This design was run with a modified .lib file in place of the original IHP SG13G2 PDK's. Gate delays, capacitances and power were changed (see the excerpt below), so these are not the results of the original IHP SG13G2. The PDK's .lef, .gds and wire RC files are unchanged.

## src/rtl/mdu_pkg.sv

```systemverilog
// Shared MDU definitions: divider FSM states, in-flight operation record and sizing constants.
package mdu_pkg;

  localparam int unsigned MDU_DATA_WIDTH = 32;
  localparam int unsigned DIV_CNT_WIDTH  = $clog2(MDU_DATA_WIDTH);

  typedef enum logic [1:0] {
    IDLE,
    CALC,
    DONE
  } DivStatusEnum;

  // quot doubles as the dividend shift register during CALC; rem/divisor hold magnitudes.
  typedef struct packed {
    logic [MDU_DATA_WIDTH-1:0] quot;
    logic [MDU_DATA_WIDTH-1:0] rem;
    logic [MDU_DATA_WIDTH-1:0] divisor;
    logic                      dividend_neg;
    logic                      quot_neg;
    logic                      div_zero;
    logic [DIV_CNT_WIDTH-1:0]  cnt;
  } div_flow_t;

endpackage

```

## src/rtl/div_restoring_step.sv

```systemverilog
// One radix-2 restoring division step: shift in the next dividend bit and trial-subtract.
module div_restoring_step #(
  parameter int unsigned DATA_WIDTH = 32
) (
  input  logic [DATA_WIDTH-1:0] rem,
  input  logic                  quot_msb,
  input  logic [DATA_WIDTH-1:0] divisor,
  output logic [DATA_WIDTH-1:0] rem_next,
  output logic                  quot_bit
);

  logic [DATA_WIDTH:0] partial;
  logic [DATA_WIDTH:0] diff;

  assign partial  = {rem, quot_msb};
  assign diff     = partial - {1'b0, divisor};
  // A clear top bit means the trial subtraction did not borrow.
  assign quot_bit = ~diff[DATA_WIDTH];
  assign rem_next = quot_bit ? diff[DATA_WIDTH-1:0] : partial[DATA_WIDTH-1:0];

endmodule

```

## src/rtl/divider.sv

```systemverilog
// Iterative restoring divider for div.w/mod.w/div.wu/mod.wu with valid/ready handshakes.
module divider
  import mdu_pkg::*;
#(
  parameter int unsigned DATA_WIDTH = MDU_DATA_WIDTH
) (
  input  logic                  clk,
  input  logic                  rst,
  input  logic                  flush_i,
  input  logic                  div_valid_i,
  output logic                  div_ready_o,
  output logic                  res_valid_o,
  input  logic                  res_ready_i,
  input  logic                  div_signed_i,
  input  logic [DATA_WIDTH-1:0] dividend_i,
  input  logic [DATA_WIDTH-1:0] divisor_i,
  output logic [DATA_WIDTH-1:0] quotient_o,
  output logic [DATA_WIDTH-1:0] remainder_o
);

  localparam logic [DIV_CNT_WIDTH-1:0] LastCnt = DIV_CNT_WIDTH'(DATA_WIDTH - 1);

  DivStatusEnum state_q, state_d;
  div_flow_t    flow_q, flow_d;

  logic                  accept;
  logic                  dividend_sign;
  logic                  divisor_sign;
  logic                  divisor_zero;
  logic [DATA_WIDTH-1:0] dividend_abs;
  logic [DATA_WIDTH-1:0] divisor_abs;
  logic [DATA_WIDTH-1:0] step_rem;
  logic                  step_bit;

  assign dividend_sign = div_signed_i & dividend_i[DATA_WIDTH-1];
  assign divisor_sign  = div_signed_i & divisor_i[DATA_WIDTH-1];
  assign dividend_abs  = dividend_sign ? -dividend_i : dividend_i;
  assign divisor_abs   = divisor_sign ? -divisor_i : divisor_i;
  assign divisor_zero  = (divisor_i == '0);

  div_restoring_step #(
    .DATA_WIDTH(DATA_WIDTH)
  ) u_step (
    .rem      (flow_q.rem),
    .quot_msb (flow_q.quot[DATA_WIDTH-1]),
    .divisor  (flow_q.divisor),
    .rem_next (step_rem),
    .quot_bit (step_bit)
  );

  assign div_ready_o = (state_q == IDLE) | ((state_q == DONE) & res_ready_i);
  assign res_valid_o = (state_q == DONE);
  assign accept      = div_valid_i & div_ready_o & ~flush_i;

  always_comb begin
    state_d = state_q;
    flow_d  = flow_q;
    case (state_q)
      CALC: begin
        flow_d.rem  = step_rem;
        flow_d.quot = {flow_q.quot[DATA_WIDTH-2:0], step_bit};
        flow_d.cnt  = flow_q.cnt + 1'b1;
        if (flow_q.cnt == LastCnt) state_d = DONE;
      end
      DONE: begin
        if (res_ready_i) state_d = IDLE;
      end
      default: ;
    endcase

    if (accept) begin
      // Divide-by-zero parks |dividend| in rem so the fix-up restores the original dividend.
      flow_d.quot         = divisor_zero ? '1 : dividend_abs;
      flow_d.rem          = divisor_zero ? dividend_abs : '0;
      flow_d.divisor      = divisor_abs;
      flow_d.dividend_neg = dividend_sign;
      flow_d.quot_neg     = dividend_sign ^ divisor_sign;
      flow_d.div_zero     = divisor_zero;
      flow_d.cnt          = '0;
      state_d             = divisor_zero ? DONE : CALC;
    end

    if (flush_i) state_d = IDLE;
  end

  always_ff @(posedge clk) begin
    if (rst) begin
      state_q <= IDLE;
      flow_q  <= '0;
    end else begin
      state_q <= state_d;
      flow_q  <= flow_d;
    end
  end

  assign quotient_o  = (flow_q.quot_neg & ~flow_q.div_zero) ? -flow_q.quot : flow_q.quot;
  assign remainder_o = flow_q.dividend_neg ? -flow_q.rem : flow_q.rem;

endmodule

```

## config.mk

```make
export PLATFORM = ihp-sg13g2
export DESIGN_NAME = divider
export DESIGN_NICKNAME = d
export VERILOG_FILES = /design/src/rtl/mdu_pkg.sv /design/src/rtl/div_restoring_step.sv /design/src/rtl/divider.sv
export SDC_FILE = /design/constraint.sdc
export NUM_CORES = 1
export LEC_CHECK = 0
export ABC_AREA = 1
export BUFFER_PORTS_ARGS = -buffer_cell sg13g2_buf_2
export CAP_MARGIN = 5
export CORE_ASPECT_RATIO = 0.9
export CORE_MARGIN = 30
export CORE_UTILIZATION = 55
export CTS_BUF_LIST = sg13g2_buf_16
export CTS_CLUSTER_SIZE = 6
export DETAILED_ROUTE_END_ITERATION = 10
export LIB_FILES = /design/modified/sg13g2_stdcell_typ_1p20V_25C.lib
export PLACE_DENSITY = 0.77
export SLEW_MARGIN = 25
export SYNTH_ARGS = -nofsm -noshare
export SYNTH_HDL_FRONTEND = slang
export SYNTH_SLANG_ARGS = --single-unit
```

## constraint.sdc

```tcl
create_clock -name clk -period 2.1 [get_ports clk]
set_input_delay 0 -clock clk [delete_from_list [all_inputs] [get_ports clk]]
set_output_delay 0 -clock clk [all_outputs]
set_load 0.03 [all_outputs]
```

## ihp-sg13g2_excerpts/config.mk

```make
# Excerpt of ihp-sg13g2/config.mk
# The design's config.mk overrides what is set with ?=.
export DONT_USE_CELLS += \
sg13g2_lgcp_1 \
sg13g2_sighold \
sg13g2_slgcp_1 \
sg13g2_dfrbp_2
export MIN_ROUTING_LAYER    ?= Metal2
export MAX_ROUTING_LAYER    ?= Metal5
```

## ihp-sg13g2_excerpts/tech.lef

```lef
# Excerpt of ihp-sg13g2/lef/sg13g2_tech.lef
LAYER Metal2
  TYPE ROUTING ;
  DIRECTION VERTICAL ;
  PITCH 0.48 ;
  WIDTH 0.20 ;
END Metal2
LAYER Metal3
  TYPE ROUTING ;
  DIRECTION HORIZONTAL ;
  PITCH 0.42 ;
  WIDTH 0.20 ;
END Metal3
LAYER Metal4
  TYPE ROUTING ;
  DIRECTION VERTICAL ;
  PITCH 0.48 ;
  WIDTH 0.20 ;
END Metal4
LAYER Metal5
  TYPE ROUTING ;
  DIRECTION HORIZONTAL ;
  PITCH 0.42 ;
  WIDTH 0.20 ;
END Metal5
# Excerpt of ihp-sg13g2/lef/sg13g2_stdcell.lef
SITE CoreSite
  CLASS CORE ;
  SIZE 0.48 BY 3.78 ;
END CoreSite
```

## ihp-sg13g2_excerpts/setRC.tcl

```tcl
# Excerpt of ihp-sg13g2/setRC.tcl
# Resistance in kohm and capacitance in pF, per um of wire. Final timing uses extracted values instead.
set_layer_rc -layer Metal2 -resistance 2.53519E-03 -capacitance 1.69121E-04
set_layer_rc -layer Metal3 -resistance 1.54329E-03 -capacitance 1.82832E-04
set_layer_rc -layer Metal4 -resistance 6.31424E-04 -capacitance 1.66454E-04
set_layer_rc -layer Metal5 -resistance 6.84051E-04 -capacitance 8.57431E-05
set_wire_rc -signal -resistance 2.07259E-03 -capacitance 1.73072E-04
set_wire_rc -clock -resistance 2.48603E-03 -capacitance 1.44812E-04
```

## ihp-sg13g2_excerpts/modified/cells.lib

```liberty
/* Modified .lib (not the original IHP SG13G2 values) */
/* An excerpt, not the whole library; the values are the modified ones that the flow read. It holds,
   for a selection of cell families, the type with the most total area after synthesis (run 1). It
   also covers part of the worst setup path after layout (run 1). Some of that path's arcs have
   their delay table, with only the index points near the path's slews and loads. The other tables
   are samples, cut to their first index points. Other cells, attributes and tables are omitted. */
/* /design/modified/sg13g2_stdcell_typ_1p20V_25C.lib (modified) */
library (sg13g2_stdcell_typ_1p20V_25C) {
  delay_model : table_lookup;
  capacitive_load_unit (1,pf);
  leakage_power_unit : "1pW";
  time_unit : "1ns";
  voltage_unit : "1V";
  nom_voltage : 1.2;
  power_lut_template (POWER_7x7ds1) {
    variable_1 : input_transition_time;
    variable_2 : total_output_net_capacitance;
  }
  lu_table_template (TIMING_DELAY_7x7ds1) {
    variable_1 : input_net_transition;
    variable_2 : total_output_net_capacitance;
  }
  power_lut_template (passive_POWER_7x1ds1) {
    variable_1 : input_transition_time;
  }
  cell (sg13g2_a21oi_1) {
    area : 9.072;
    cell_leakage_power : 206.059;
    pin (Y) {
      direction : "output";
      function : "!((A1*A2)+B1)";
      internal_power () {
        related_pin : "B1";
        rise_power (POWER_7x7ds1) {
          index_1 ("0.0186, 0.0966");
          index_2 ("0.001, 0.0234, 0.039");
          values ( \
            "0.00169768, 0.0020364, 0.00200516", \
            "0.00165268, 0.00184801, 0.00188437" \
          );
        }
      }
    }
    pin (A1) {
      direction : "input";
      capacitance : 0.00256183;
      rise_capacitance : 0.00253803;
      fall_capacitance : 0.00258563;
    }
    pin (A2) {
      direction : "input";
      capacitance : 0.00259207;
      rise_capacitance : 0.00263145;
      fall_capacitance : 0.00255269;
    }
    pin (B1) {
      direction : "input";
      capacitance : 0.00244655;
      rise_capacitance : 0.00250648;
      fall_capacitance : 0.00238662;
    }
  }
  cell (sg13g2_a21oi_2) {
    area : 14.5152;
    pin (Y) {
      direction : "output";
      function : "!((A1*A2)+B1)";
      timing () {
        related_pin : "A1";
        timing_sense : negative_unate;
        timing_type : combinational;
        cell_fall (TIMING_DELAY_7x7ds1) {
          index_1 ("0.0186, 0.0966");
          index_2 ("0.001, 0.0468");
          values ( \
            "0.0238224, 0.0881951", \
            "0.0420578, 0.115936" \
          );
        }
      }
    }
    pin (A1) {
      direction : "input";
      capacitance : 0.00494108;
      rise_capacitance : 0.00489439;
      fall_capacitance : 0.00498777;
    }
    pin (A2) {
      direction : "input";
      capacitance : 0.00516824;
      rise_capacitance : 0.00524566;
      fall_capacitance : 0.00509082;
    }
    pin (B1) {
      direction : "input";
      capacitance : 0.00479409;
      rise_capacitance : 0.0049144;
      fall_capacitance : 0.00467378;
    }
  }
  cell (sg13g2_and2_1) {
    area : 9.072;
    cell_leakage_power : 196.782;
    pin (X) {
      direction : "output";
      function : "(A*B)";
    }
    pin (A) {
      direction : "input";
      capacitance : 0.00216118;
      rise_capacitance : 0.00216271;
      fall_capacitance : 0.00215963;
    }
    pin (B) {
      direction : "input";
      capacitance : 0.0021557;
      rise_capacitance : 0.00220107;
      fall_capacitance : 0.00211033;
    }
  }
  cell (sg13g2_and3_1) {
    area : 12.7008;
    pin (X) {
      direction : "output";
      function : "(A*B*C)";
      timing () {
        related_pin : "A";
        timing_sense : positive_unate;
        timing_type : combinational;
        cell_rise (TIMING_DELAY_7x7ds1) {
          index_1 ("0.0186, 0.0966");
          index_2 ("0.001, 0.0234");
          values ( \
            "0.0566373, 0.10427", \
            "0.076671, 0.124625" \
          );
        }
      }
    }
    pin (A) {
      direction : "input";
      capacitance : 0.00215536;
      rise_capacitance : 0.00214931;
      fall_capacitance : 0.00216141;
    }
    pin (B) {
      direction : "input";
      capacitance : 0.00213725;
      rise_capacitance : 0.00217305;
      fall_capacitance : 0.00210145;
    }
    pin (C) {
      direction : "input";
      capacitance : 0.00214411;
      rise_capacitance : 0.00219012;
      fall_capacitance : 0.0020981;
    }
  }
  cell (sg13g2_buf_1) {
    area : 7.2576;
    cell_leakage_power : 119.142;
    pin (X) {
      direction : "output";
      function : "A";
    }
    pin (A) {
      direction : "input";
      capacitance : 0.00212759;
      rise_capacitance : 0.00215517;
      fall_capacitance : 0.00210001;
    }
  }
  cell (sg13g2_buf_8) {
    area : 23.5872;
    pin (X) {
      direction : "output";
      function : "A";
      timing () {
        related_pin : "A";
        timing_sense : positive_unate;
        timing_type : combinational;
        cell_rise (TIMING_DELAY_7x7ds1) {
          index_1 ("0.0186, 0.0966, 0.174");
          index_2 ("0.001, 0.1872");
          values ( \
            "0.0519595, 0.119701", \
            "0.087121, 0.155956", \
            "0.109997, 0.180658" \
          );
        }
      }
    }
    pin (A) {
      direction : "input";
      capacitance : 0.00805183;
      rise_capacitance : 0.00818632;
      fall_capacitance : 0.00791736;
    }
  }
  cell (sg13g2_dfrbpq_1) {
    area : 48.9888;
    cell_leakage_power : 648.355;
    pin (Q) {
      direction : "output";
      function : "IQ";
    }
    pin (CLK) {
      direction : "input";
      capacitance : 0.00282507;
      rise_capacitance : 0.00302874;
      fall_capacitance : 0.00258746;
      internal_power () {
        rise_power (passive_POWER_7x1ds1) {
          index_1 ("0.0186, 0.0966, 0.174");
          values ( \
            "0.00762229, 0.00735574, 0.00737396" \
          );
        }
      }
    }
    pin (D) {
      direction : "input";
      capacitance : 0.00144801;
      rise_capacitance : 0.00143772;
      fall_capacitance : 0.00145831;
    }
    pin (RESET_B) {
      direction : "input";
      capacitance : 0.00518839;
      rise_capacitance : 0.00519852;
      fall_capacitance : 0.00517995;
    }
    ff (IQ,IQN) {
      clear : "RESET_B'";
      clocked_on : "CLK";
      next_state : "D";
    }
  }
  cell (sg13g2_dfrbpq_2) {
    area : 50.8032;
    pin (Q) {
      direction : "output";
      function : "IQ";
      timing () {
        related_pin : "CLK";
        timing_sense : non_unate;
        timing_type : rising_edge;
        cell_fall (TIMING_DELAY_7x7ds1) {
          index_1 ("0.0186, 0.0966");
          index_2 ("0.001, 0.0468, 0.078");
          values ( \
            "0.126765, 0.174168, 0.200813", \
            "0.155323, 0.202672, 0.229346" \
          );
        }
      }
    }
    pin (CLK) {
      direction : "input";
      capacitance : 0.00283464;
      rise_capacitance : 0.00303865;
      fall_capacitance : 0.00259662;
    }
    pin (D) {
      direction : "input";
      capacitance : 0.00145175;
      rise_capacitance : 0.0014416;
      fall_capacitance : 0.0014619;
    }
    pin (RESET_B) {
      direction : "input";
      capacitance : 0.00523333;
      rise_capacitance : 0.0052439;
      fall_capacitance : 0.00522453;
    }
    ff (IQ,IQN) {
      clear : "RESET_B'";
      clocked_on : "CLK";
      next_state : "D";
    }
  }
  cell (sg13g2_inv_1) {
    area : 5.4432;
    cell_leakage_power : 74.3438;
    pin (Y) {
      direction : "output";
      function : "!(A)";
    }
    pin (A) {
      direction : "input";
      capacitance : 0.00283878;
      rise_capacitance : 0.00289001;
      fall_capacitance : 0.00278755;
    }
  }
  cell (sg13g2_inv_2) {
    area : 7.2576;
    pin (Y) {
      direction : "output";
      function : "!(A)";
      timing () {
        related_pin : "A";
        timing_sense : negative_unate;
        timing_type : combinational;
        cell_fall (TIMING_DELAY_7x7ds1) {
          index_1 ("0.0186, 0.0966");
          index_2 ("0.001, 0.0468");
          values ( \
            "0.0107277, 0.0444335", \
            "0.0212152, 0.0726944" \
          );
        }
      }
    }
    pin (A) {
      direction : "input";
      capacitance : 0.00561813;
      rise_capacitance : 0.00571864;
      fall_capacitance : 0.00551762;
    }
  }
  cell (sg13g2_nand2_1) {
    area : 7.2576;
    cell_leakage_power : 107.244;
    pin (Y) {
      direction : "output";
      function : "!(A*B)";
    }
    pin (A) {
      direction : "input";
      capacitance : 0.00323224;
      rise_capacitance : 0.00327896;
      fall_capacitance : 0.00318553;
    }
    pin (B) {
      direction : "input";
      capacitance : 0.00333549;
      rise_capacitance : 0.00346755;
      fall_capacitance : 0.00320342;
    }
  }
  cell (sg13g2_nand2b_2) {
    area : 14.5152;
    pin (Y) {
      direction : "output";
      function : "!(!A_N*B)";
      timing () {
        related_pin : "A_N";
        timing_sense : positive_unate;
        timing_type : combinational;
        cell_fall (TIMING_DELAY_7x7ds1) {
          index_1 ("0.0186, 0.0966, 0.174");
          index_2 ("0.001, 0.0468");
          values ( \
            "0.0564231, 0.126116", \
            "0.0819993, 0.151843", \
            "0.0995211, 0.170224" \
          );
        }
      }
    }
    pin (A_N) {
      direction : "input";
      capacitance : 0.00246364;
      rise_capacitance : 0.00249994;
      fall_capacitance : 0.00242735;
    }
    pin (B) {
      direction : "input";
      capacitance : 0.00628954;
      rise_capacitance : 0.00639339;
      fall_capacitance : 0.00618569;
    }
  }
  cell (sg13g2_nor2_1) {
    area : 7.2576;
    cell_leakage_power : 169.993;
    pin (Y) {
      direction : "output";
      function : "!(A+B)";
    }
    pin (A) {
      direction : "input";
      capacitance : 0.00294946;
      rise_capacitance : 0.00292181;
      fall_capacitance : 0.0029771;
    }
    pin (B) {
      direction : "input";
      capacitance : 0.00283149;
      rise_capacitance : 0.00290299;
      fall_capacitance : 0.00275998;
    }
  }
  cell (sg13g2_nor2_2) {
    area : 10.8864;
    pin (Y) {
      direction : "output";
      function : "!(A+B)";
      timing () {
        related_pin : "A";
        timing_sense : negative_unate;
        timing_type : combinational;
        cell_rise (TIMING_DELAY_7x7ds1) {
          index_1 ("0.0186, 0.0966, 0.174");
          index_2 ("0.001, 0.0234");
          values ( \
            "0.0271823, 0.0732801", \
            "0.0432824, 0.0944596", \
            "0.0514674, 0.110904" \
          );
        }
      }
    }
    pin (A) {
      direction : "input";
      capacitance : 0.00562922;
      rise_capacitance : 0.00558487;
      fall_capacitance : 0.00567357;
    }
    pin (B) {
      direction : "input";
      capacitance : 0.00543619;
      rise_capacitance : 0.00557859;
      fall_capacitance : 0.00529378;
    }
  }
  cell (sg13g2_o21ai_1) {
    area : 9.072;
    cell_leakage_power : 186.161;
    pin (Y) {
      direction : "output";
      function : "!((A1+A2)*B1)";
      timing () {
        related_pin : "A1";
        timing_sense : negative_unate;
        timing_type : combinational;
        cell_rise (TIMING_DELAY_7x7ds1) {
          index_1 ("0.0186, 0.0966");
          index_2 ("0.001, 0.0234");
          values ( \
            "0.0501311, 0.16772", \
            "0.0715112, 0.192024" \
          );
        }
      }
    }
    pin (A1) {
      direction : "input";
      capacitance : 0.00296696;
      rise_capacitance : 0.00304848;
      fall_capacitance : 0.00288545;
    }
    pin (A2) {
      direction : "input";
      capacitance : 0.00293973;
      rise_capacitance : 0.00310424;
      fall_capacitance : 0.00277522;
    }
    pin (B1) {
      direction : "input";
      capacitance : 0.00282447;
      rise_capacitance : 0.00290367;
      fall_capacitance : 0.00274528;
    }
  }
  cell (sg13g2_or2_1) {
    area : 9.072;
    cell_leakage_power : 126.385;
    pin (X) {
      direction : "output";
      function : "(A+B)";
      timing () {
        related_pin : "A";
        timing_sense : positive_unate;
        timing_type : combinational;
        cell_rise (TIMING_DELAY_7x7ds1) {
          index_1 ("0.0186, 0.0966, 0.174");
          index_2 ("0.001, 0.0234");
          values ( \
            "0.0563667, 0.122341", \
            "0.0935304, 0.160028", \
            "0.117497, 0.184864" \
          );
        }
      }
    }
    pin (A) {
      direction : "input";
      capacitance : 0.00232062;
      rise_capacitance : 0.00231174;
      fall_capacitance : 0.0023295;
    }
    pin (B) {
      direction : "input";
      capacitance : 0.00215929;
      rise_capacitance : 0.00220802;
      fall_capacitance : 0.00211055;
    }
  }
  cell (sg13g2_tiehi) {
    area : 7.2576;
    cell_leakage_power : 86.5185;
    pin (L_HI) {
      direction : "output";
      function : "1";
    }
  }
  cell (sg13g2_xnor2_1) {
    area : 14.5152;
    cell_leakage_power : 410.958;
    pin (Y) {
      direction : "output";
      function : "!(A^B)";
      timing () {
        related_pin : "B";
        timing_sense : non_unate;
        timing_type : combinational;
        cell_rise (TIMING_DELAY_7x7ds1) {
          index_1 ("0.0186, 0.0966");
          index_2 ("0.001, 0.0234, 0.039");
          values ( \
            "0.0268698, 0.10272, 0.154033", \
            "0.0430003, 0.123247, 0.174726" \
          );
        }
      }
      internal_power () {
        related_pin : "B";
        rise_power (POWER_7x7ds1) {
          index_1 ("0.0186, 0.0966, 0.174");
          index_2 ("0.001, 0.0234");
          values ( \
            "0.00803421, 0.00800082", \
            "0.00769364, 0.00785287", \
            "0.00769928, 0.00786695" \
          );
        }
      }
    }
    pin (A) {
      direction : "input";
      capacitance : 0.00466609;
      rise_capacitance : 0.00469363;
      fall_capacitance : 0.00463854;
    }
    pin (B) {
      direction : "input";
      capacitance : 0.0042233;
      rise_capacitance : 0.00424098;
      fall_capacitance : 0.00420562;
    }
  }
}
```

Results with the modified .lib:
# Word-level counts from Yosys, hierarchy flattened
# Cells that the tools add are included.
# word_totals
reg_bits	106
in_bits	70
out_inout_bits	66
wordCells	52
# classes
n_bitwise	11
eq_ne	5
n_addsub	6
n_mux	15
reduce_logical	7
# ops
operator	n
32-bit 2-to-1 mux	7
32-bit negator	4
104-bit 2-to-1 mux	1
64-bit 2-to-1 mux	1
33-bit by 32-bit subtractor with 33-bit output	1
32-bit logical NOT	1
2-bit 2-to-1 mux	4
1-bit bitwise AND	6
5-bit by 1-bit adder with 5-bit output (second input constant)	1
5-bit equality test (second input constant)	1
5-bit 2-to-1 mux	1
2-bit one-hot mux with 2 select lines	1
2-bit OR reduction	2
3-bit by 1-bit inequality test with 1-bit output (second input constant)	1
3-bit inequality test (second input constant)	1
1-bit inverter	3
3-bit AND reduction	1
3-bit nonzero test	1
2-bit by 1-bit equality test with 1-bit output (second input constant)	1
2-bit equality test (second input constant)	1
2-bit logical NOT	1
2-bit nonzero test	1
1-bit OR	1
1-bit XOR	1

# Logic depth before layout (Yosys ltp)
# Gate-level depths: netlist (run 1).
# logic_depth
depth_word	7
mapped_depth	33
ltp_nobuf	32

# By module
# From an unflattened synthesis (run 1), not the netlist that was laid out.
# hier_totals
cells_unflattened	1372
hier_area_um2	16980.9
# by_module_without_submodules
mod	instances	seq_area_each_um2	cells_each	area_each_um2
divider	1	5192.8	1006	13773.0
div_restoring_step	1	0.0	366	3207.8

# Worst setup path before layout (run 1)
# OpenSTA, ideal clock, no wires.
# synth_timing
path_type	register -> register
startpoint	register flow_q[40] (netlist name)
endpoint	register flow_q[41] (netlist name)
t_arrival_ns	1.532
path_slack_ns	0.479
synth_period_minus_slack_ns	1.621
setup_ns	0.089
required_time_ns	2.011
n_path_buf	2
path_stages_with_launch	34
path_cell_list	dfrbpq_1 inv_1 nand2_1 a21oi_1 nand2_1 nand3_1 nand2_1 nand2_1 nand2_1 nand3_1 nand2_1 nand3_1 nand2_1 nand3_1 nand2_1 nand3_1 nand2_1 nand3_1 nand2_1 nand3_1 nand2_1 nand3_1 nand2_1 nand2_1 nand2_1 nand2_1 nand2_1 a21oi_1 xnor2_1 nor2_1 buf_4 buf_2 nand2_1 a21oi_2
# synth_via
elab_chain_len	4
# synth_rtl
item	line_no	text
start: declaration	divider.sv:24	div_flow_t flow_q, flow_d;
start signal: assignment	divider.sv:92	flow_q <= flow_d;
33-bit by 32-bit subtractor with 33-bit output	div_restoring_step.sv:16	assign diff = partial - {1'b0, divisor};
32-bit 2-to-1 mux (*)	div_restoring_step.sv:19	assign rem_next = quot_bit ? diff[DATA_WIDTH-1:0] : partial[DATA_WIDTH-1:0];
64-bit 2-to-1 mux (*)	divider.sv:58	case (state_q)
104-bit 2-to-1 mux (*)	divider.sv:71	if (accept) begin
# Mark *: on every way between the ends. The rest lies on a longest branch, timed or not. The select of a mux whose other input is x is not followed.
# A chain may end at the register's enable or synchronous reset.

# Worst setup path after layout (run 1)
# layout_timing
startpoint	register flow_q[41] (netlist name)
endpoint	output port remainder_o[31]
# layout_via
elab_chain_len	2
# layout_rtl
item	line_no	text
32-bit negator	divider.sv:97	assign remainder_o = flow_q.dividend_neg ? -flow_q.rem : flow_q.rem;
32-bit 2-to-1 mux	divider.sv:97	
end: declaration	divider.sv:18	output logic [DATA_WIDTH-1:0] remainder_o
# No other way between the ends.

# Use of the excerpt's cells after synthesis (run 1)
# synth_cell_usage
lib_cell	n	total_area_um2
dfrbpq_1	106	5192.8
xnor2_1	117	1698.3
a21oi_1	177	1605.7
o21ai_1	172	1560.4
nand2_1	152	1103.2
nor2_1	134	972.5
inv_1	147	800.2
buf_1	54	391.9
nor2_2	12	130.6
buf_8	5	117.9
a21oi_2	8	116.1
and2_1	8	72.6
nand2b_2	5	72.6
or2_1	4	36.3
inv_2	3	21.8
and3_1	1	12.7
tiehi	1	7.3
other types (16)	164	1822.5
all cells	1270	15735.3

# Worst setup path after layout (run 1), arc by arc
# Loads are pin plus wire capacitance. Wire resistance can move a delay away from a plain table lookup.
# layout_path_start
path_type	register -> output
launch_clk_at_ns	0.1953
# layout_path_arcs
lib_cell	arc	edge_in_out	input_wire_delay_ns	input_slew_ns	fanout	load_cap_pF	cell_delay_ns	t_out_ns
dfrbpq_2	CLK->Q	rise->fall	0.0000	0.0239	4	0.0223	0.1505	0.3458
nor2_2	A->Y	fall->rise	0.0005	0.0356	3	0.0195	0.0694	0.4157
nand3_1	A->Y	rise->fall	0.0005	0.0672	2	0.0118	0.0864	0.5026
nor3_2	A->Y	fall->rise	0.0002	0.0816	2	0.0077	0.0830	0.5858
and2_2	A->X	rise->rise	0.0001	0.0640	3	0.0164	0.0816	0.6674
nand3_1	A->Y	rise->fall	0.0002	0.0319	2	0.0090	0.0654	0.7331
nand2b_2	A_N->Y	fall->fall	0.0001	0.0654	3	0.0136	0.0908	0.8241
nor3_2	B->Y	fall->rise	0.0001	0.0362	3	0.0131	0.0859	0.9101
nand3_1	C->Y	rise->fall	0.0001	0.0822	2	0.0096	0.0882	0.9984
nand2b_2	A_N->Y	fall->fall	0.0001	0.0681	2	0.0118	0.0890	1.0876
nor3_2	B->Y	fall->rise	0.0001	0.0339	3	0.0120	0.0819	1.1695
nand3_1	C->Y	rise->fall	0.0001	0.0789	2	0.0107	0.0919	1.2615
nand2b_2	A_N->Y	fall->fall	0.0002	0.0743	3	0.0164	0.0981	1.3598
nor3_2	B->Y	fall->rise	0.0003	0.0429	3	0.0153	0.0942	1.4543
nand3_1	A->Y	rise->fall	0.0003	0.0909	2	0.0098	0.0837	1.5382
nor2_2	A->Y	fall->rise	0.0001	0.0729	3	0.0153	0.0700	1.6083
inv_2	A->Y	rise->fall	0.0003	0.0592	1	0.0078	0.0225	1.6312
nor3_2	A->Y	fall->rise	0.0001	0.0150	3	0.0110	0.0781	1.7093
and3_1	A->X	rise->rise	0.0001	0.0724	2	0.0092	0.0879	1.7973
a21oi_2	A1->Y	rise->fall	0.0001	0.0343	2	0.0164	0.0498	1.8471
a21oi_2	B1->Y	fall->rise	0.0001	0.0442	1	0.0081	0.0465	1.8937
xnor2_1	B->Y	rise->rise	0.0001	0.0420	1	0.0092	0.0600	1.9538
buf_8	A->X	rise->rise	0.0001	0.0612	1	0.0332	0.0827	2.0366
# layout_capture
t_arrival_ns	2.0373
required_time_ns	2.1000
path_slack_ns	0.0627

Results with the modified .lib:
==> out/metrics.csv, run 1 <==
stage,metric,value,unit
run_status,status,"complete, but fails checks",
run_status,violations,fanout limit,
setup_path,worstPathRequired,2.10,ns
setup_path,criticalPathCategory,reg2out,
layout,layout.filler_cells,1453,
die,nWellTaps,0,
layout,syn_to_final_growth,26.4,%
global_route,grt_pass1_vias,9039,
drt,metal4WireLength,2.27,mm
die,die_h,220,µm
die,dieArea,0.0525,mm²
sta,drv_fanout,1,
sta,slew_viol_final,0,
power_and_ir_drop,power,5.60,mW
die,fp.dieW,238,µm
die,rows,42,
placed_design,gp_congestion,0.535,
sta,hold_violations,0,
setup_path,cp_cell_sequence,"nor2_2, nand3_1, nor3_2, and2_2, nand3_1, nand2b_2, nor3_2, nand3_1, nand2b_2, nor3_2, nand3_1, nand2b_2, nor3_2, nand3_1, nor2_2, inv_2, nor3_2, and3_1, a21oi_2, a21oi_2, xnor2_1, buf_8",
clock_tree,clock-sinks,106,
yosys,avgSynthCellArea,12.4,µm²
drt,final_antenna_net_count,0,
yosys,yosysSeqAreaShare,33.0,%
placed_design,dp_hpwl,31.0,mm
setup_path,r2r_setup_slack,0.21,ns
yosys,ys_types,33,
die,ios,136,
global_route,antenna_found_initial,0,
yosys,syn-cell-area,0.0157,mm²
sta,period_needed,2.04,ns
yosys,ys_ff_latch,106,
clock_tree,htree_levels,4,
sta,worst_slew_pin_slew,0.290,ns
yosys,ys_warn_count,1,
drt,drt-total-wl,39.4,mm
drt,vias_per_cell,5.68,
global_route,grtUsageTotal,9.43,%
power_and_ir_drop,vdd_drop_max,9.15,mV
power_and_ir_drop,p_leak,919,nW
sta,maxSlewHeadroom,88.4,%
setup_path,cp-start-kind,flop,
sta,setup_viol_count_final,0,
global_route,grt_max_degree,17,
setup_path,cp_top_family,simple AND/OR/NAND/NOR gates,
die,core,0.0282,mm²
sta,skew,0.00687,ns
sta,rsz0062_at_grt,true,
layout,fin_nets,1710,
drt,wl_metal3,16.4,mm
global_route,globalRouteOverflowTotal,0,
setup_path,max_stage_delay,0.15,ns
setup_path,cp_slowest_cell,dfrbpq_2,
drt,wl_metal2,20.7,mm
drt,vias,9339,
clock_tree,clk_path_buf_depth,2,
drt,dr.pass1.iters,5,
layout,final_core_util,70.5,%
flow_run,drv_cap,0,
clock_tree,clock_latency,0.20,ns
drt,drc,0,
sta,fmax,0.491,GHz
setup_path,path_buf_inv,2,
power_and_ir_drop,power.density,282,mW/mm²
global_route,grt_pass1_wl,58.2,mm
clock_tree,cts_buffers,17,
layout,antenna_cells,0,
drt,route.detailed.wl_per_inst,24.0,µm
layout,layout-drive-gt1-share,15.5,%
setup_path,critPathCaptureType,output port,
placed_design,dp.cells,1525,
min_path,hold_path.class,in2reg,
sta,tns,0,ns
layout,layoutNonFillerInstCount,1644,
clock_tree,tritoncts,done,
clock_tree,path_clk_slew,0.02,ns
die,initial_core_util,55.8,%
setup_path,worstPathMaxFanout,4,
clock_tree,root_buffer,buf_16,
yosys,synth_cells,1270,
sta,finalCritPeriodShare,97.0,%
sta,fin_hold_ws,0.0375,ns
placed_design,io_buffers,135,
setup_path,cp.arrival,2.04,ns
drt,drt-initial-drc-count,556,
## worst reg2reg max path, delay by kind of cell, from the launching register on
kind | cells | stage delay (ns)
and+or+nand+nor | 26 | 1.23
buffers and inverters | 3 | 0.24
DFF | 1 | 0.15
AOI/OAI and AO/OA | 2 | 0.09
xor gates and xnor gates | 1 | 0.08
## worst paths after layout
kind,start,endpoint,depth (start not counted)
hold / removal,dividend_i[28],flow_q[68]$_SDFFE_PP0P_,4
hold reg to reg,flow_q[6]$_SDFFE_PP0P_,flow_q[6]$_SDFFE_PP0P_,2
setup / recovery,flow_q[41]$_SDFFE_PP0P_,remainder_o[31],22
setup reg to reg,flow_q[41]$_SDFFE_PP0P_,flow_q[53]$_SDFFE_PP0P_,32
## where the power goes
group	switching, mW	internal [mW]
Clock	0.609	0.989
Combinational	1.17	0.687
Sequential	0.114	2.03
Total	1.89	3.71
## sequential cells by signal, indices dropped and copies added (netlist names)
signal   count
flow_q     104
state_q      2
## routing by layer
| layer | global-route usage [%] | share of wire, % |
|---|---|---|
| Metal2 | 23.8 | 53 |
| Metal3 | 14.8 | 42 |
| Metal4 | 0.208 | 5.8 |
| Metal5 | 0 | 0.013 |
## repair_timing
action	in CTS	in global routing
hold buffers	37	0
pin swaps	5	34
endpoints found under the setup margin	4	64
gates resized for setup	9	53
setup buffers	3	59
endpoints found under the hold margin	39	0
## through the flow
step	worst slack [ns]	cell area, µm²
floorplan	0.479	16500
global placement	0.110	17700
detailed placement	0.0542	17700
CTS	0.00310	19200
global route	-0.104	19900
finish	0.0627	19900
## Yosys cell counts (all sizes together)
library cell | instances | area (µm²)
a21oi | 185 | 1720
o21ai | 172 | 1560
nand2 | 156 | 1150
inv | 150 | 822
nor2 | 146 | 1100
xnor2 | 117 | 1700
dfrbpq | 106 | 5190
buf | 69 | 622
nand3 | 33 | 299
a22oi | 26 | 282
nand2b | 24 | 245
nor3 | 22 | 294
xor2 | 20 | 290
nor2b | 16 | 149
a21o | 9 | 122
and2 | 8 | 72.6
or2 | 4 | 36.3
nand3b | 2 | 25.4
nand4 | 2 | 21.8
and3 | 1 | 12.7
nor4 | 1 | 10.9
tiehi | 1 | 7.26
## area by class of cell
cell class | instances | area [µm²] | share of cell area, %
flip-flops and latches | 106 | 5200 | 26.1
clock inverters | 6 | 32.7 | 0.164
inverters | 150 | 826 | 4.15
clock buffers | 17 | 771 | 3.88
multi-input cells | 944 | 9240 | 46.5
tie cells | 106 | 769 | 3.87
repair buffers | 315 | 3050 | 15.3
## cells by family after synthesis
family | count (synthesis) | share of synthesized area (%)
AND/OR/NAND/NOR | 415 | 21.7
AO/OA/AOI/OAI | 392 | 23.4
buffers and inverters | 219 | 9.18
XOR/XNOR | 137 | 12.6
flip-flops | 106 | 33.0
other | 1 | 0.0461
## cell usage in the layout (no fill, tap or decap), types with 34 or more instances in the layout
cell type and n:
a21oi_1 170, buf_1 126, buf_2 140, dfrbpq_1 103, dlygate4sd3_1 34, inv_1 151
nand2_1 147, nor2_1 127, o21ai_1 172, tiehi 106, xnor2_1 117
(Power assumes the default switching activity.)
==> run 2: changes to the inputs <==
clock period = 1.91 ns   (was 2.1 ns; I/O delays follow)
Results with the modified .lib:
==> run 2 against run 1 <==
Combinational power increased by 33%. Critical path type is now reg2reg. Sequential power up 10%. Hold slack worse by 0.031 ns. First-iteration DRC count rose by 15%. Cell count rose by 4.3%. Clock power is 10% higher. Global-route usage up 0.51 points. The flow still finishes with violations (fanout limit).
==> out/metrics.csv, run 2 (synthesis results as in run 1) <==
stage,metric,value,unit
placed_design,io_buffers,135,
layout,syn_to_final_growth,33.1,%
sta,skew,0.00482,ns
drt,drt-initial-drc-count,639,
drt,wl_metal3,16.6,mm
setup_path,cp.arrival,2.01,ns
sta,hold_violations,0,
setup_path,worst_path_most_repeated_cell,nand2_2,
sta,worst_slew_pin_slew,0.312,ns
placed_design,gp_congestion,0.542,
drt,dr.pass1.iters,5,
global_route,grtUsageTotal,9.94,%
placed_design,post_dp_cell_area,0.0180,mm²
layout,layout.filler_cells,1341,
clock_tree,cts_buffers,17,
clock_tree,clock-sinks,106,
setup_path,cp_slowest_cell,dfrbpq_2,
sta,rsz0062_at_grt,true,
setup_path,max_stage_delay,0.16,ns
layout,fin_nets,1781,
clock_tree,clock_latency,0.20,ns
drt,drt-total-wl,41.3,mm
sta,drv_fanout,1,
die,initial_core_util,55.8,%
die,die_h,220,µm
setup_path,cp-start-kind,flop,
power_and_ir_drop,p_leak,862,nW
drt,metal4WireLength,3.05,mm
power_and_ir_drop,power.density,314,mW/mm²
setup_path,r2r_cells,33,
run_status,violations,fanout limit,
sta,period_needed,1.91,ns
drt,highest_layer,Metal5,
power_and_ir_drop,power,6.59,mW
power_and_ir_drop,vdd_drop_max,4.92,mV
layout,antenna_cells,0,
sta,fmax,0.525,GHz
drt,drc,0,
setup_path,path_buf_inv,4,
drt,final_antenna_net_count,0,
min_path,hold_path.class,in2reg,
global_route,grt_max_degree,17,
min_path,whs_path_depth,4,
setup_path,critPathCaptureType,flop,
run_status,status,"complete, but fails checks",
die,rows,42,
sta,setup_viol_count_final,0,
layout,regArea,0.00521,mm²
clock_tree,root_buffer,buf_16,
sta,finalCritPeriodShare,99.8,%
drt,wl_metal2,21.7,mm
die,fp.dieW,238,µm
setup_path,worstPathMaxFanout,7,
sta,slew_viol_final,0,
sta,setup_ws,0.00361,ns
layout,largest_reg_flops,104,
layout,final_area,0.0210,mm²
die,core,0.0282,mm²
drt,vias,9957,
clock_tree,path_clk_slew,0.02,ns
clock_tree,htree_levels,4,
layout,largestRegisters,"flow_q (104), state_q (2)",
clock_tree,tritoncts,done,
placed_design,dp_hpwl,31.0,mm
global_route,globalRouteOverflowTotal,0,
global_route,grt_pass1_wl,61.2,mm
setup_path,worstPathRequired,2.02,ns
global_route,grt_pass1_vias,9379,
layout,multi_input_area,0.00939,mm²
setup_path,cp_num_cells,33,
flow_run,drv_cap,0,
layout,final_common_cell,buf_1,
drt,vias_per_cell,5.81,
placed_design,dp_slack,-0.0499,ns
sta,tns,0,ns
sta,maxSlewHeadroom,87.6,%
layout,layout-drive-gt1-share,18.2,%
global_route,antenna_found_initial,0,
drt,route.detailed.wl_per_inst,24.1,µm
setup_path,cp_top_family,simple AND/OR/NAND/NOR gates,
clock_tree,clk_path_buf_depth,2,
die,ios,136,
die,nWellTaps,0,
die,dieArea,0.0525,mm²
setup_path,criticalPathCategory,reg2reg,
layout,final_cell_mix,"buf_1 (182), o21ai_1 (172), a21oi_1 (150)",
layout,regMostFlops,flow_q,
[run 2: power by group]
group / switching, mW / internal (mW)
sequential: 0.127 / 2.24
clock: 0.670 / 1.09
combinational: 1.43 / 1.04
[run 2: what timing repair did]
action	CTS	global route
hold buffers	37	0
resized for setup	40	90
endpoints found under the hold margin	38	0
setup buffers	83	56
pin swaps	15	57
setup endpoints to repair	37	62
[run 2: worst reg2reg max path: cells and delay by family, from the launching register on]
family	cells	stage delay, ns
buffers and inverters	4	0.30
AOI/OAI and AO/OA	3	0.13
DFF	1	0.16
xor gates and xnor gates	1	0.07
and+or+nand+nor	25	1.16
[run 2: metrics by stage]
stage | util, % | hold slack, ns | instances
finish | 74.3 | 0.00653 | 1715
global route | 74.3 | 0.00350 | 1715
CTS | 71.7 | 0.00128 | 1687
detailed placement | 63.8 | 0.146 | 1546
global placement | 63.8 | 0.143 | 1546
floorplan | - | 0.0688 | 1375
[run 2: cell type report]
cell class              count  share of cell area, %
flip-flops and latches    106                   24.9
multi-input cells         944                   44.8
clock buffers              17                   3.68
repair buffers            386                   18.8
tie cells                 106                   3.67
clock inverters             6                  0.156
inverters                 150                   3.98
[run 2: layer usage]
| layer | global-route usage [%] | vias up |
|---|---|---|
| Metal1 | - | 4998 |
| Metal2 | 25.8 | 4499 |
| Metal3 | 14.8 | 454 |
| Metal4 | 0.508 | 6 |
| Metal5 | 0 | - |
[run 2: worst paths after layout]
path | startpoint | end | slack, ns
setup / recovery | flow_q[41]$_SDFFE_PP0P_ | flow_q[61]$_SDFFE_PP0P_ | 0.004
hold / removal | div_signed_i | flow_q[39]$_SDFFE_PP0P_ | 0.007
setup reg to reg | flow_q[41]$_SDFFE_PP0P_ | flow_q[61]$_SDFFE_PP0P_ | 0.004
hold reg to reg | flow_q[6]$_SDFFE_PP0P_ | flow_q[6]$_SDFFE_PP0P_ | 0.22
